--- config.mk ---
export PLATFORM = asap7
export DESIGN_NAME = serial_parity_unit
export DESIGN_NICKNAME = d
export VERILOG_FILES = /design/src/rtl/parity_pkg.sv /design/src/rtl/err_sat_counter.sv /design/src/rtl/serial_parity_unit.sv
export SDC_FILE = /design/constraint.sdc
export NUM_CORES = 1
export LEC_CHECK = 0
export BUFFER_PORTS_ARGS = -buffer_cell BUFx2_ASAP7_75t_R
export CAP_MARGIN = 0
export CORE_AREA = 1 1 6.6 6.8
export CORNER = BC
export DETAILED_ROUTE_END_ITERATION = 8
export DIE_AREA = 0 0 7.6 7.8
export PLACE_DENSITY = 0.79
export SYNTH_ARGS = -nofsm -noshare
export SYNTH_HDL_FRONTEND = slang
export SYNTH_SLANG_ARGS = --single-unit
--- constraint.sdc ---
# times in ps, capacitances in fF
create_clock -name clk -period 180 [get_ports clk]
set_input_delay 45 -clock clk [delete_from_list [all_inputs] [get_ports clk]]
set_output_delay 45 -clock clk [all_outputs]
set_load 3 [all_outputs]
--- src/rtl/parity_pkg.sv ---
// Shared types and constants for the serial parity unit and its helpers.
package parity_pkg;

    typedef enum logic [1:0] {
        IDLE   = 2'd0,
        DATA   = 2'd1,
        PARITY = 2'd2
    } state_t;

    localparam logic MODE_GEN = 1'b0;
    localparam logic MODE_CHK = 1'b1;
    localparam logic PAR_EVEN = 1'b0;
    localparam logic PAR_ODD  = 1'b1;

    // Turns a raw XOR-reduction into the bit that completes the selected parity.
    function automatic logic parity_fix(input logic par, input logic odd);
        logic result;
        result = par;
        case (odd)
            PAR_ODD:  result = ~par;
            PAR_EVEN: result = par;
        endcase
        return result;
    endfunction

endpackage

--- src/rtl/err_sat_counter.sv ---
// Saturating event counter with synchronous clear taking priority over increment.
module err_sat_counter #(
    parameter int CNT_W = 8
) (
    input  logic             clk,
    input  logic             rst,
    input  logic             clr,
    input  logic             inc,
    output logic [CNT_W-1:0] count
);

    always_ff @(posedge clk or posedge rst) begin
        if (rst) begin
            count <= '0;
        end else if (clr) begin
            count <= '0;
        end else if (inc && (count != '1)) begin
            count <= count + 1'b1;
        end
    end

endmodule

--- src/rtl/serial_parity_unit.sv ---
// Streaming parity generator/checker for framed serial data with a saturating
// error counter; mode and parity sense are latched on the first bit of a frame.
module serial_parity_unit
    import parity_pkg::*;
#(
    parameter int WIDTH = 4,
    parameter int CNT_W = 8
) (
    input  logic             clk,
    input  logic             rst,
    input  logic             mode,
    input  logic             odd_sel,
    input  logic             in_valid,
    input  logic             in_bit,
    output logic             in_ready,
    output logic             out_valid,
    output logic             out_bit,
    output logic             frame_done,
    output logic             err,
    input  logic             clr_cnt,
    output logic [CNT_W-1:0] err_count
);

    localparam int CW = $clog2(WIDTH + 2);
    localparam logic [CW-1:0] LAST = CW'(WIDTH);

    state_t          state;
    logic [CW-1:0]   cnt;
    logic [CW-1:0]   cnt_inc;
    logic            par;
    logic            mode_q;
    logic            odd_q;
    logic            accept;

    assign in_ready = (state != PARITY);
    assign accept   = in_valid && in_ready;
    assign cnt_inc  = cnt + CW'(1);

    // In check mode the bit after the last data bit is the parity bit, so the
    // DATA state also handles frame completion when the count is already full.
    always_ff @(posedge clk or posedge rst) begin
        if (rst) begin
            state      <= IDLE;
            cnt        <= '0;
            par        <= 1'b0;
            mode_q     <= 1'b0;
            odd_q      <= 1'b0;
            out_valid  <= 1'b0;
            out_bit    <= 1'b0;
            frame_done <= 1'b0;
            err        <= 1'b0;
        end else begin
            out_valid  <= 1'b0;
            frame_done <= 1'b0;
            err        <= 1'b0;
            case (state)
                IDLE: begin
                    if (accept) begin
                        mode_q    <= mode;
                        odd_q     <= odd_sel;
                        par       <= in_bit;
                        cnt       <= CW'(1);
                        out_valid <= 1'b1;
                        out_bit   <= in_bit;
                        if ((mode == MODE_GEN) && (LAST == CW'(1))) begin
                            state <= PARITY;
                        end else begin
                            state <= DATA;
                        end
                    end
                end
                DATA: begin
                    if (accept) begin
                        if ((mode_q == MODE_CHK) && (cnt == LAST)) begin
                            frame_done <= 1'b1;
                            err        <= parity_fix(par ^ in_bit, odd_q);
                            par        <= 1'b0;
                            cnt        <= '0;
                            state      <= IDLE;
                        end else begin
                            par       <= par ^ in_bit;
                            cnt       <= cnt_inc;
                            out_valid <= 1'b1;
                            out_bit   <= in_bit;
                            if ((mode_q == MODE_GEN) && (cnt_inc == LAST)) begin
                                state <= PARITY;
                            end
                        end
                    end
                end
                PARITY: begin
                    out_valid  <= 1'b1;
                    out_bit    <= parity_fix(par, odd_q);
                    frame_done <= 1'b1;
                    par        <= 1'b0;
                    cnt        <= '0;
                    state      <= IDLE;
                end
                default: begin
                    state <= IDLE;
                end
            endcase
        end
    end

    err_sat_counter #(
        .CNT_W(CNT_W)
    ) u_err_cnt (
        .clk   (clk),
        .rst   (rst),
        .clr   (clr_cnt),
        .inc   (frame_done && err),
        .count (err_count)
    );

endmodule

# Yosys cells after proc, flatten, opt, wreduce, memory -nomap -nowiden
# Cells that the tools add are included.
# totals
out_inout_bits,13
register_bits,20
inputBits,7
wordCells,69
# classes
eq_ne,10
n_mux,30
addsub,2
bitwise_logic,5
reduce_logical,12
# op_table
operator,count
8-bit two-way mux,2
1-bit two-way mux,13
3-bit two-way mux,3
1-bit one-hot mux with 3 select lines,3
3-bit one-hot mux with 3 select lines,1
"8-bit by 1-bit adder with 8-bit output, second input constant",1
2-bit two-way mux,4
"2-bit inequality test, second input constant",4
"8-bit inequality test, second input constant",1
"3-bit equality test, second input constant",2
1-bit one-hot mux with 2 select lines,3
3-bit AND reduction,2
1-bit logical AND,5
1-bit NOT,4
2-bit one-hot mux with 2 select lines,1
4-bit AND reduction,1
"3-bit by 1-bit adder with 3-bit output, second input constant",1
"3-bit inequality test, second input constant",1
3-bit nonzero test,1
"2-bit by 1-bit equality test with 1-bit output, second input constant",1
"2-bit equality test, second input constant",1
2-bit logical NOT,1
2-bit AND reduction,1
2-bit nonzero test,1
1-bit bitwise XOR,1

# Longest topological paths before layout
# Gate-level depths: netlist of the first run.
# depth
ltp_word,7
mapped_depth,5
depth_no_buf,4

# Cells and area by module
# Synthesis of the first run repeated with hierarchy kept, for this count alone.
# hier_totals
cells_unflattened,119
area_unflattened_um2,16.388
# modules_own_cells
mod,area_per_inst_um2,n_inst,cells_per_inst,seq_area_each_um2
serial_parity_unit,10.133,1,73,4.549
err_sat_counter,6.255,1,46,3.033

# Worst setup path after synthesis of the first run
# No wires, ideal clock.
# synth_path
path_kind,register to register
from,reg u_err_cnt.count[2]
to,reg u_err_cnt.count[1]
setup_ps,14.6
required_time_ps,165.4
n_path_buf,1
stages_incl_launch_ff,6
path_slack_ps,18.3
arrival_ps,147.1
synth_period_minus_slack_ps,161.7
path_cell_list,DFFASRHQNx1 OR4x1 BUFx6f OAI21x1 XNOR2x2 AND2x2
# synth_between
elab_chain_len,3
# synth_rtl
element,line,text
"start, declared",err_sat_counter.sv:9,output logic [CNT_W-1:0] count
"start signal, assigned",err_sat_counter.sv:18,count <= count + 1'b1;
8-bit inequality test,err_sat_counter.sv:17,end else if (inc && (count != '1)) begin
1-bit logical AND,err_sat_counter.sv:17,
2-bit nonzero test (no source line),n/a,
# Every way passes these cells.
# A chain may end at the register's enable or synchronous reset.

# Worst setup path in the final report of the first run
# layout_path
from,reg state[1]
to,out in_ready
# layout_between
elab_chain_len,1
# layout_rtl
element,line,text
"start, declared",serial_parity_unit.sv:27,state_t state;
"start signal, assigned",serial_parity_unit.sv:43,state <= IDLE;
"start signal, assigned",serial_parity_unit.sv:66,state <= PARITY;
"start signal, assigned",serial_parity_unit.sv:68,state <= DATA;
2-bit inequality test,serial_parity_unit.sv:35,assign in_ready = (state != PARITY);
"end, declared",serial_parity_unit.sv:15,"output logic in_ready,"
# Every way passes these cells.

==> out/summary.md, run 1 <==
STA classifies the critical path startpoint as a flip-flop. The actual slew at the worst max-slew pin is 127 ps. The logs give 0.00901 V for the worst ir drop on vdd and 5720 MHz for the upper clock frequency limit. The tools report the worst reg2reg path startpoint as state[1].

The switching share of power was 0.369; the power per standard cell area was 24400 nW/um^2. For the instance count after placement with tap cells included, the log shows 203. The die covers 59.3 sq um. Clock-pin slew was measured on the worst setup and hold paths at 24 ps.

STA puts the critical path data arrival time at 130 ps. The logs give 34 ps for the insertion delay of the later-clocked pin in the worst-skew pair and 1272 for the routed via count. Across the run, the number of max-cap violations was 0. The run gives 0 as the count of antenna diodes in the layout. The count of cells in the finished layout, fillers not included, comes to 211. The routed wire length came out at 317 um. The most critical setup path has its startpoint at state[1]. TritonCTS created 3 clock buffers.

The area of the core region was 31.5 sq um; the gate count after technology mapping was 119. The number of buffers on the longest clock path was 2; the area added between synthesis and finish was 26.6%. The layout cell share with drive strength beyond 1 is 0.373. The final-report hold violation count is 0, and the static leakage is 11.1 nW. The tools report the yosys synthesis warning count as 1.

The floorplan row count was 21. The effective utilization at floorplan came out at 0.528. The first global-routing pass estimated 531 um of wire. STA classifies the critical path endpoint as a primary output. The die span in x works out to 7.60 um. In the routed layout, each cell is associated on average with a via count of 6.03. After the first detailed-routing iteration, the DRC count stood at 15.

The overall overflow remaining after global route is 0. Yosys attributes the largest share of cell area to DFFASRHQNx1_ASAP7_75t_R 46%, INVx1_ASAP7_75t_R 5.8%, OA21x2_ASAP7_75t_R 5.5%. For this design, the sink count on the clock tree is 20.

The number of levels in the clock H-tree was 1; the proportion of synthesized chip area in sequential cells was 0.455. The worst hold margin was 20.1 ps; the placer congestion estimate was 0.479. The tools report the half-perimeter wire length after placement as 248 um. The cell sitting at the root of the clock tree is a BUFx2_ASAP7_75t_R. The internal power of the cells totals 0.324 mW. The count of unique library cells instantiated by Yosys was 30. The critical path is of the flip-flop to primary output type.

For this design the total switching power over the nets is 0.190 mW. Buffers placed on the I/O ports in this run total 19. In this run the worst path has a maximum fanout of 5. After synthesis the netlist holds a flip-flop and latch count of 20.

The relative contribution of sequential cells to total power was 0.422; the die span in y was 7.80 um. The run gives 0.437 as the combinational power share. The worst hold path begins at clr_cnt. The synthesized design spends more area on one cell type than any other, namely DFFASRHQNx1_ASAP7_75t_R. Entering global routing, the biggest net connects 21 pins. Total power: 0.514 mW. TritonCTS built the clock tree.

For the count of pins over their slew limit, the log shows 0. The number of placed I/O pins was 20; the number of DRC violations after detailed routing was 0. The run finished with clean final reports. The max-slew headroom at the worst pin is 0.603, and the net count reported at finish is 178.

The final critical-path required period was 175 ps. The average instance in the mapped netlist occupies 0.140 sq um. The post-cts hold buffer count is 0, and the power share of the clock group is 0.142. Setup repair after global routing left no endpoint under its margin. The logs give 1216 for the number of global-route vias before repair and 0 for the number of setup violations in the final report. The final period utilization was 0.971; the detailed-route wire length per cell was 1.50 um. The fraction of synthesized cell area taken by the top area cell type was 0.455. The detailed-router iteration count before antenna repair was 2; the total negative slack was 0 ps. The number of antenna-violating nets in the routed design is 0. The cell area that synthesis handed to floorplanning was 16.7 sq um.

The total routing usage reported by global routing was 0.0697. The setup skew after layout is 2.83 ps. The type of the tightest min-delay check was input pin to flip-flop.

At the worst endpoint, the required time is 135 ps.
sequential cells by signal, indices dropped and copies added (netlist names):
| name | count |
|---|---|
| out_bit | 1 |
| state | 2 |
| mode_q | 1 |
| cnt | 3 |
| par | 1 |
| err | 1 |
| odd_q | 1 |
| out_valid | 1 |
| frame_done | 1 |
| u_err_cnt.count | 8 |
cells in the mapped netlist, drive strengths merged:
master and n:
TIEHI 1, DFFASRHQN 20, AND3 3, NOR3 2
AO22 1, OA211 4, OAI21 2, AOI21 2
AO221 1, NOR2 5, AOI211 1, OR3 8
AND2 3, BUF 4, AO21 5, NAND2 6
AND4 3, XNOR2 2, AND5 2, INV 22
OA21 9, XOR2 2, OR2 4, OR4 5
AOI221 1, AO33 1
worst paths after layout:
kind / slack (ps) / cells past startpoint / to
max: 5 / 3 / in_ready
min: 20 / 2 / u_err_cnt.count[5]
max reg2reg: 9 / 5 / out_bit
min reg2reg: 46 / 1 / u_err_cnt.count[7]
max in group asynchronous: 121 / 2 / out_valid
min in group asynchronous: 38 / 2 / state[1]
power by group through the flow:
stage	logic, mW	clock network (mW)	registers, mW
6_report	0.225	0.0728	0.217
5_1_grt	0.234	0.0780	0.220
3_3_place_gp	0.210	0	0.224
3_5_place_dp	0.214	0	0.224
2_1_floorplan	0.194	0	0.214
4_1_cts	0.224	0.0725	0.217
logic make-up (layout without fill, tap and decap cells):
logic type / count (synthesis) / in the layout / share of synthesized area
simple gates: 41 / 41 / 0.236
compound gates: 27 / 27 / 0.187
buf+inv: 26 / 57 / 0.0814
flops: 20 / 20 / 0.455
xor+xnor: 4 / 4 / 0.0385
other cells: 1 / 20 / 0.00263
placed cells by master (no fill, tap or decap):
cell type,count
AND2x2_ASAP7_75t_R,3
AND3x1_ASAP7_75t_R,3
AND4x1_ASAP7_75t_R,3
AND5x1_ASAP7_75t_R,2
AO21x1_ASAP7_75t_R,4
AO21x2_ASAP7_75t_R,1
AO221x1_ASAP7_75t_R,1
AO22x1_ASAP7_75t_R,1
AO33x2_ASAP7_75t_R,1
AOI211x1_ASAP7_75t_R,1
AOI21x1_ASAP7_75t_R,2
AOI221x1_ASAP7_75t_R,1
BUFx2_ASAP7_75t_R,21
BUFx3_ASAP7_75t_R,14
DFFASRHQNx1_ASAP7_75t_R,20
INVx1_ASAP7_75t_R,21
INVx2_ASAP7_75t_R,1
NAND2x1_ASAP7_75t_R,6
NOR2x1_ASAP7_75t_R,5
NOR3x1_ASAP7_75t_R,2
OA211x2_ASAP7_75t_R,4
OA21x2_ASAP7_75t_R,9
OAI21x1_ASAP7_75t_R,2
OR2x2_ASAP7_75t_R,4
OR3x1_ASAP7_75t_R,8
OR4x1_ASAP7_75t_R,4
OR4x2_ASAP7_75t_R,1
TIEHIx1_ASAP7_75t_R,20
XNOR2x2_ASAP7_75t_R,2
XOR2x2_ASAP7_75t_R,2
metal layers:
layer | share of wire | track usage | wire length, um
M7 | 0 | 0 | 0
M3 | 0.55 | 0.157 | 173
M4 | 0.095 | 0.0234 | 30
M6 | 0 | 0 | 0
M2 | 0.32 | 0.132 | 102
M5 | 0.035 | 0.0277 | 11
critical path, stage by stage (launching register included):
cell and delay [ps]:
DFFASRHQNx1_ASAP7_75t_R 49, INVx2_ASAP7_75t_R 13, NAND2x1_ASAP7_75t_R 14, BUFx2_ASAP7_75t_R 19
metrics by stage:
stage	worst slack, ps	utilization	cell area, sq um
after detailed placement	15.2	0.647	20.4
after global routing	0.381	0.669	21.1
after global placement	18.5	0.647	20.4
final	5.18	0.669	21.1
after CTS	1.33	0.662	20.9
after floorplan	18.3	-	17.5
final cells by class:
class | instances | area [sq um]
Clock buffer | 3 | 0.219
Tap cell | 42 | 1.22
Inverter | 22 | 0.977
Multi-Input combinational cell | 72 | 7.67
Tie cell | 20 | 0.875
Timing Repair Buffer | 32 | 2.54
Fill cell | 181 | 10.5
Sequential cell | 20 | 7.58
repair_timing:
item | 4_1_cts | 5_1_grt
resized for setup | 0 | 2
setup endpoints to repair | 1 | 3
setup buffers | 3 | 2
pin swaps | 1 | 0
Power figures use the tool's default switching activity.
==> run 2, diff against run 1 <==
--- a/config.mk
+++ b/config.mk
@@ -7,11 +7,13 @@
 export LEC_CHECK = 0
 export BUFFER_PORTS_ARGS = -buffer_cell BUFx2_ASAP7_75t_R
 export CAP_MARGIN = 0
-export CORE_AREA = 1 1 6.6 6.8
+export CELL_PAD_IN_SITES_DETAIL_PLACEMENT = 1
+export CELL_PAD_IN_SITES_GLOBAL_PLACEMENT = 1
+export CORE_AREA = 1 1 7.2 7.4
 export CORNER = BC
 export DETAILED_ROUTE_END_ITERATION = 8
-export DIE_AREA = 0 0 7.6 7.8
-export PLACE_DENSITY = 0.79
+export DIE_AREA = 0 0 8.2 8.4
+export PLACE_DENSITY = 0.8
 export SYNTH_ARGS = -nofsm -noshare
 export SYNTH_HDL_FRONTEND = slang
 export SYNTH_SLANG_ARGS = --single-unit
==> run 2 against run 1 <==
Compared with the run above: final cell count rose by 1.4%; total power up 0.24%; sequential power about the same; count of clock-buffer cells in the layout stayed put; critical path depth unchanged.
==> out/summary.md, run 2 (synthesis results as in run 1) <==
Max-slew headroom at the worst pin: 0.602. Traced cell by cell, the critical path runs through BUFx3 > INVx1 > BUFx3. Count of pins over their slew limit: 0. Timing analysis after detailed placement gives a worst setup slack of 14.9 ps.

The actual slew at the worst max-slew pin was 127 ps; the flip-flop count of the largest register, all copies and words added was 8. The logs give 0 for the final-report hold violation count and 208 for the instance count after placement with tap cells included. The logs give 23 um for the M4 layer wire length in the routed design and 7.58 sq um for the area used by sequential logic in the layout. Total routing usage reported by global routing: 0.0661. Clock-pin slew was measured on the worst setup and hold paths at 23 ps. For this block, the routed nets add up to 346 um of wire. In this run, post-CTS hold repair placed 0 buffers. Power per standard cell area: 24400 nW/um^2.

The highest net fanout along the worst path was 3; the data arrival time of the critical path was 129 ps. Detailed-route wire length per cell: 1.62 um. For this design, the sink count on the clock tree is 20. The tree is rooted in a BUFx2_ASAP7_75t_R. The setup skew after layout is 2.64 ps, and the count of filler cells inserted in the layout is 289. By instance count, the cell type seen most on the critical path is BUFx3_ASAP7_75t_R. The number of setup violations in the final report was 0; the initial DRC count was 39. For this block, the via count after detailed routing is 1238. The run gives 177 as the net count reported at finish.

Entering global routing, the biggest net connects 21 pins. At the later pin of the worst-skew pair, clock insertion delay measures 33 ps. IR analysis of the VDD net gives a maximum drop of 0.00691 V. STA puts the critical path data required time at 135 ps. The tools report the clock buffer count from CTS as 3.

Routed signal wires occupy layers up through M5. The effective utilization at floorplan was 0.436. The slowest stage of the critical path is the DFFASRHQNx1_ASAP7_75t_R cell.

The tools report the type of destination of the critical path as a primary output. The tools report the area of the die as 68.9 sq um. The finished layout holds 214 standard cells, fillers aside. In the final layout, the multi-input gates occupy 7.67 sq um. The die span in x was 8.20 um.

Once detail routing completed, the nets flagged for antenna violations numbered 0. After detailed routing, the M3 layer carries 183 um of wire. Based on the critical path, the design can be clocked at up to 5740 MHz. Final critical-path required period: 174 ps.

Once detailed placement completed, the half-perimeter wirelength came to 281 um. Global routing finished with a remaining overflow of 0. The layout cell share with drive strength beyond 1 came out at 0.369.

The cell family contributing the most delay on the critical path is buffers and inverters. The final period utilization is 0.967. The number of levels in the clock H-tree is 1. The congestion estimate from routability-driven global placement came to 0.490.

The tightest min-delay check is of the input pin to flip-flop type. The total of max-cap violations is 0, and the critical path buffer and inverter count is 3. The biggest cell delay along the critical path was 47 ps. The floorplan row count came out at 23. In this run the tool buffered the top-level ports with 19 buffer cells. Setup repair after global routing left no endpoint under its margin.

In the final routing, the length of wire on M2 measures 131 um. The tools report the number of global-route vias before repair as 1235. The clock passes through at most 2 buffers. TritonCTS built the clock tree.

Relative to the synthesized area, the layout overhead comes to 26.8%. The global-route wire length before repair was 573 um; the number of placed I/O pins was 20. From bottom edge to top edge, the die measures 8.40 um. In the layout the commonest cells are 21 x INVx1_ASAP7_75t_R, 21 x BUFx2_ASAP7_75t_R, 20 x DFFASRHQNx1_ASAP7_75t_R, 20 x TIEHIx1_ASAP7_75t_R, 13 x BUFx3_ASAP7_75t_R.

For the detailed-router iteration count before antenna repair, the log shows 3. The area of the core region is 38.2 sq um, and the count of antenna diodes in the layout is 0. In the final layout, the registers with the most flip-flops are u_err_cnt.count (8), cnt (3), state (2). In the final timing run, aggregate negative setup slack is 0 ps. Element type at the critical path start: a flip-flop. The flow ran to the end, and the final reports show no timing, DRC or antenna violations. Register with the most flip-flops: u_err_cnt.count. Critical path class: flip-flop to primary output.

The number of DRC violations after detailed routing is 0, and the mean number of vias per cell is 5.79. For the static leakage, the log shows 10.9 nW. After layout, the worst setup slack is 5.91 ps.
[run 2: changes by cell type in the layout (fill, tap and decap cells not counted), sizes merged]
cell,previous run,this run
BUF,35,34
[run 2: path summary, 6_finish.rpt]
kind,cells after the start,slack (ps),startpoint,endpoint
worst min-delay path,2,19,clr_cnt,u_err_cnt.count[7]
worst max-delay path,3,6,u_err_cnt.count[1],err_count[1]
worst max register to register,4,13,u_err_cnt.count[1],u_err_cnt.count[1]
max in group asynchronous,2,120,rst,mode_q
worst min register to register,1,45,u_err_cnt.count[7],u_err_cnt.count[7]
min in group asynchronous,2,38,rst,out_bit
[run 2: what timing repair did]
| item | 4_1_cts | 5_1_grt |
|---|---|---|
| pin swaps | 1 | 0 |
| gates cloned | 0 | 0 |
| resized for setup | 0 | 2 |
| setup buffers | 3 | 0 |
| endpoints found under the setup margin | 1 | 2 |
[run 2: routing by layer]
| layer | global-route usage | vias to the layer above |
|---|---|---|
| M7 | 0 | - |
| M6 | 0 | 0 |
| M5 | 0.0155 | 0 |
| M4 | 0.0192 | 11 |
| M3 | 0.150 | 56 |
| M2 | 0.135 | 688 |
| M1 | - | 483 |
[run 2: report_power, final]
group          internal (mW)  total (mW)  switching, mW
clock network         0.0229      0.0702         0.0473
registers              0.175       0.219         0.0446
logic                  0.128       0.226         0.0984
total                  0.325       0.515          0.190
[run 2: through the flow]
stage / power [mW] / cell area [sq um] / hold WS [ps] / utilization
finish: 0.515 / 21.1 / 19.4 / 0.552
global route: 0.534 / 21.1 / 19.2 / 0.552
CTS: 0.517 / 21.1 / 18.8 / 0.551
detailed placement: 0.443 / 20.6 / 45.3 / 0.539
global placement: 0.436 / 20.6 / 44.1 / 0.539
floorplan: 0.408 / 17.5 / 39.0 / -
[run 2: worst register-to-register path, delay by kind of cell (launching register included)]
kind | cells | stage delay (ps)
AOI/OAI and AO/OA | 1 | 27
DFF | 1 | 47
xor gates and xnor gates | 1 | 26
and+or+nand+nor | 2 | 58
[run 2: layout make-up]
class	instances	share of cell area
clock buffer	3	0.0104
timing repair buffer	31	0.116
inverter	22	0.0463
tap	46	0.0635
multi-input combinational	72	0.363
sequential	20	0.359
tie	20	0.0414
==> run 3, diff against run 2 <==
--- a/config.mk
+++ b/config.mk
@@ -9,10 +9,10 @@
 export CAP_MARGIN = 0
 export CELL_PAD_IN_SITES_DETAIL_PLACEMENT = 1
 export CELL_PAD_IN_SITES_GLOBAL_PLACEMENT = 1
-export CORE_AREA = 1 1 7.2 7.4
+export CORE_AREA = 1 1 6.9 7.7
 export CORNER = BC
 export DETAILED_ROUTE_END_ITERATION = 8
-export DIE_AREA = 0 0 8.2 8.4
+export DIE_AREA = 0 0 7.9 8.7
 export PLACE_DENSITY = 0.8
 export SYNTH_ARGS = -nofsm -noshare
 export SYNTH_HDL_FRONTEND = slang
==> run 3 against run 2 <==
Compared with the run above: first-iteration DRC count is 5.1% lower; fmax is 1.9% higher; via count is 2.5% higher; sequential share of layout area is 0.39 points lower; final cell count is 1.9% higher; sequential power hardly changed; register-to-register slack hardly changed; clock power is 3.1% higher; highest routed layer unchanged.
==> out/summary.md, run 3 (synthesis results as in run 1) <==
Setup total negative slack on the finished layout was measured at 0 ps. The run finished with clean final reports. Walking the worst path, the cells encountered are INVx1 > NAND2x1 > BUFx2.

The effective utilization at floorplan is 0.441. The tools report the number of antenna-violating nets in the routed design as 0. The root buffer cell chosen for the clock tree is BUFx2_ASAP7_75t_R. The clock transition at the registers of the reported paths is 24 ps, and the area of the core region is 37.8 sq um.

The post-cts hold buffer count is 0. TritonCTS built the clock tree. The number of placed I/O pins was 20. Dividing total power by cell area gives a power density of 24200 nW/um^2. Mean number of vias per cell: 5.82.

The detailed-route wire length per cell came out at 1.56 um. For the data arrival time of the critical path, the log shows 126 ps. The logs give 0 for the total of max-cap violations and 34 ps for the insertion delay of the later-clocked pin in the worst-skew pair.

The biggest cell delay along the critical path was 46 ps; the floorplan row count was 24. The die span in y works out to 8.70 um. The run gives 0 as the count of pins over their slew limit.

The final core utilization is 0.565, and the instance count after placement with tap cells included is 210. Setup repair after global routing left no endpoint under its margin. In this run the static leakage power is 11.2 nW.

The number of DRC violations after detailed routing came out at 0. From synthesis to final layout, the design area changed by 28.2%. The flip-flop count of the largest register, all copies and words added is 8, and the die span in x is 7.90 um. Counting I/O delays and the setup requirement, the final critical path takes 171 ps.

The final period utilization works out to 0.949. The tools report the initial DRC count as 37. STA classifies the critical path endpoint as a primary output. The logs give 18.7 ps for the worst hold margin and 551 um for the global-route wire length before repair. For this design, the slowest cell found on the critical path is DFFASRHQNx1_ASAP7_75t_R. The longest clock path from root to sink contains 2 buffers. For the number of global-route vias before repair, the log shows 1248. The placer congestion estimate is 0.492, and the slack of the worst reg-to-reg path is 12 ps.

The largest registers in the layout are u_err_cnt.count (8), cnt (3), state (2). The run gives 0 as the final-report hold violation count. The critical path class was flip-flop to primary output. The clock net in this run drives a total of 20 sinks.

Across all layers, the routed design uses 1269 vias. For the routed wire length, the log shows 339 um. Number of levels in the clock H-tree: 1. The number of antenna diodes in the final layout is 0.

The run gives 68.7 sq um as the area of the die. The total power is 0.517 mW. At the pin with the least slew margin, the transition time is 124 ps. The register with the most flip-flops in the final layout is u_err_cnt.count. The layout cell share with drive strength beyond 1 works out to 0.376.

The top cell types in the final layout, fill and taps aside, are 21 x INVx1_ASAP7_75t_R, 21 x BUFx2_ASAP7_75t_R, 20 x DFFASRHQNx1_ASAP7_75t_R, 20 x TIEHIx1_ASAP7_75t_R, 15 x BUFx3_ASAP7_75t_R. The tools report the net count reported at finish as 179. Highest net fanout along the worst path: 3.

STA classifies the critical path startpoint as a flip-flop. The total routing usage reported by global routing came out at 0.0648. The setup skew after layout was 2.89 ps. TritonCTS created 3 clock buffers. The tools report the worst ir drop on vdd as 0.00673 V. Entering global routing, the biggest net connects 21 pins. For this run, the detailed router's first-pass iteration total came to 2. Summed over all nets, the half-perimeter wirelength after detailed placement is 266 um. The total overflow left after global routing is 0. The upper clock frequency limit is 5850 MHz.

The run gives 183 um as the wire length on M3. The logs give 116 um for the M2 wire length and 23 um for the M4 layer wire length in the routed design. The count of buffers added on input and output ports is 19. The min-delay analysis places its worst path in the category input pin to flip-flop. Data on the critical path is required at its endpoint by 135 ps.

Once layout is complete, the cells apart from fillers number 218. The max-slew headroom at the worst pin was 0.613. Setup violations remaining at the end of the flow were counted as 0.
## run 3: cell count changes in the layout (fill, tap and decap cells not counted), sizes merged
cell,previous run,this run
BUF,34,36
## run 3: critical path, delay by kind of cell, from the launching register on
kind,cells,cell delay (ps)
AND/OR/NAND/NOR,1,14
buffers and inverters,2,31
flip-flops,1,46
## run 3: per-layer routing
layer | share of wire | track usage | vias to the layer above
M5 | 0.044 | 0.0288 | 0
M1 | - | - | 487
M7 | 0 | 0 | -
M6 | 0 | 0 | 0
M3 | 0.54 | 0.148 | 44
M2 | 0.34 | 0.119 | 723
M4 | 0.068 | 0.0170 | 15
## run 3: final cells by class
class / instances / area (sq um)
Fill cell: 297 / 16.4
Multi-Input combinational cell: 72 / 7.67
Sequential cell: 20 / 7.58
Timing Repair Buffer: 33 / 2.62
Tap cell: 48 / 1.40
Inverter: 22 / 0.977
Tie cell: 20 / 0.875
Clock buffer: 3 / 0.219
## run 3: where the power goes
part	switching (mW)	internal, mW	total (mW)
Clock	0.0495	0.0229	0.0724
Sequential	0.0435	0.174	0.218
Combinational	0.0994	0.128	0.227
Total	0.192	0.325	0.517
## run 3: path summary, 6_finish.rpt
path,cells after the start,endpoint,start
min reg2reg,1,u_err_cnt.count[7],u_err_cnt.count[7]
max reg2reg,5,out_bit,state[0]
max in group asynchronous,2,out_valid,rst
min,2,u_err_cnt.count[7],clr_cnt
max,3,in_ready,state[1]
min in group asynchronous,2,odd_q,rst
## run 3: metrics by stage
stage                     area [sq um]  setup slack [ps]
after CTS                         21.1              3.84
final                             21.3              9.18
after floorplan                   17.5              18.3
after global routing              21.3              1.10
after detailed placement          20.7              15.9
after global placement            20.7              18.0
## run 3: timing repair
action	in CTS	in global routing
gates resized for setup	0	2
setup buffers	2	3
endpoints found under the setup margin	1	4
pin swaps	0	1
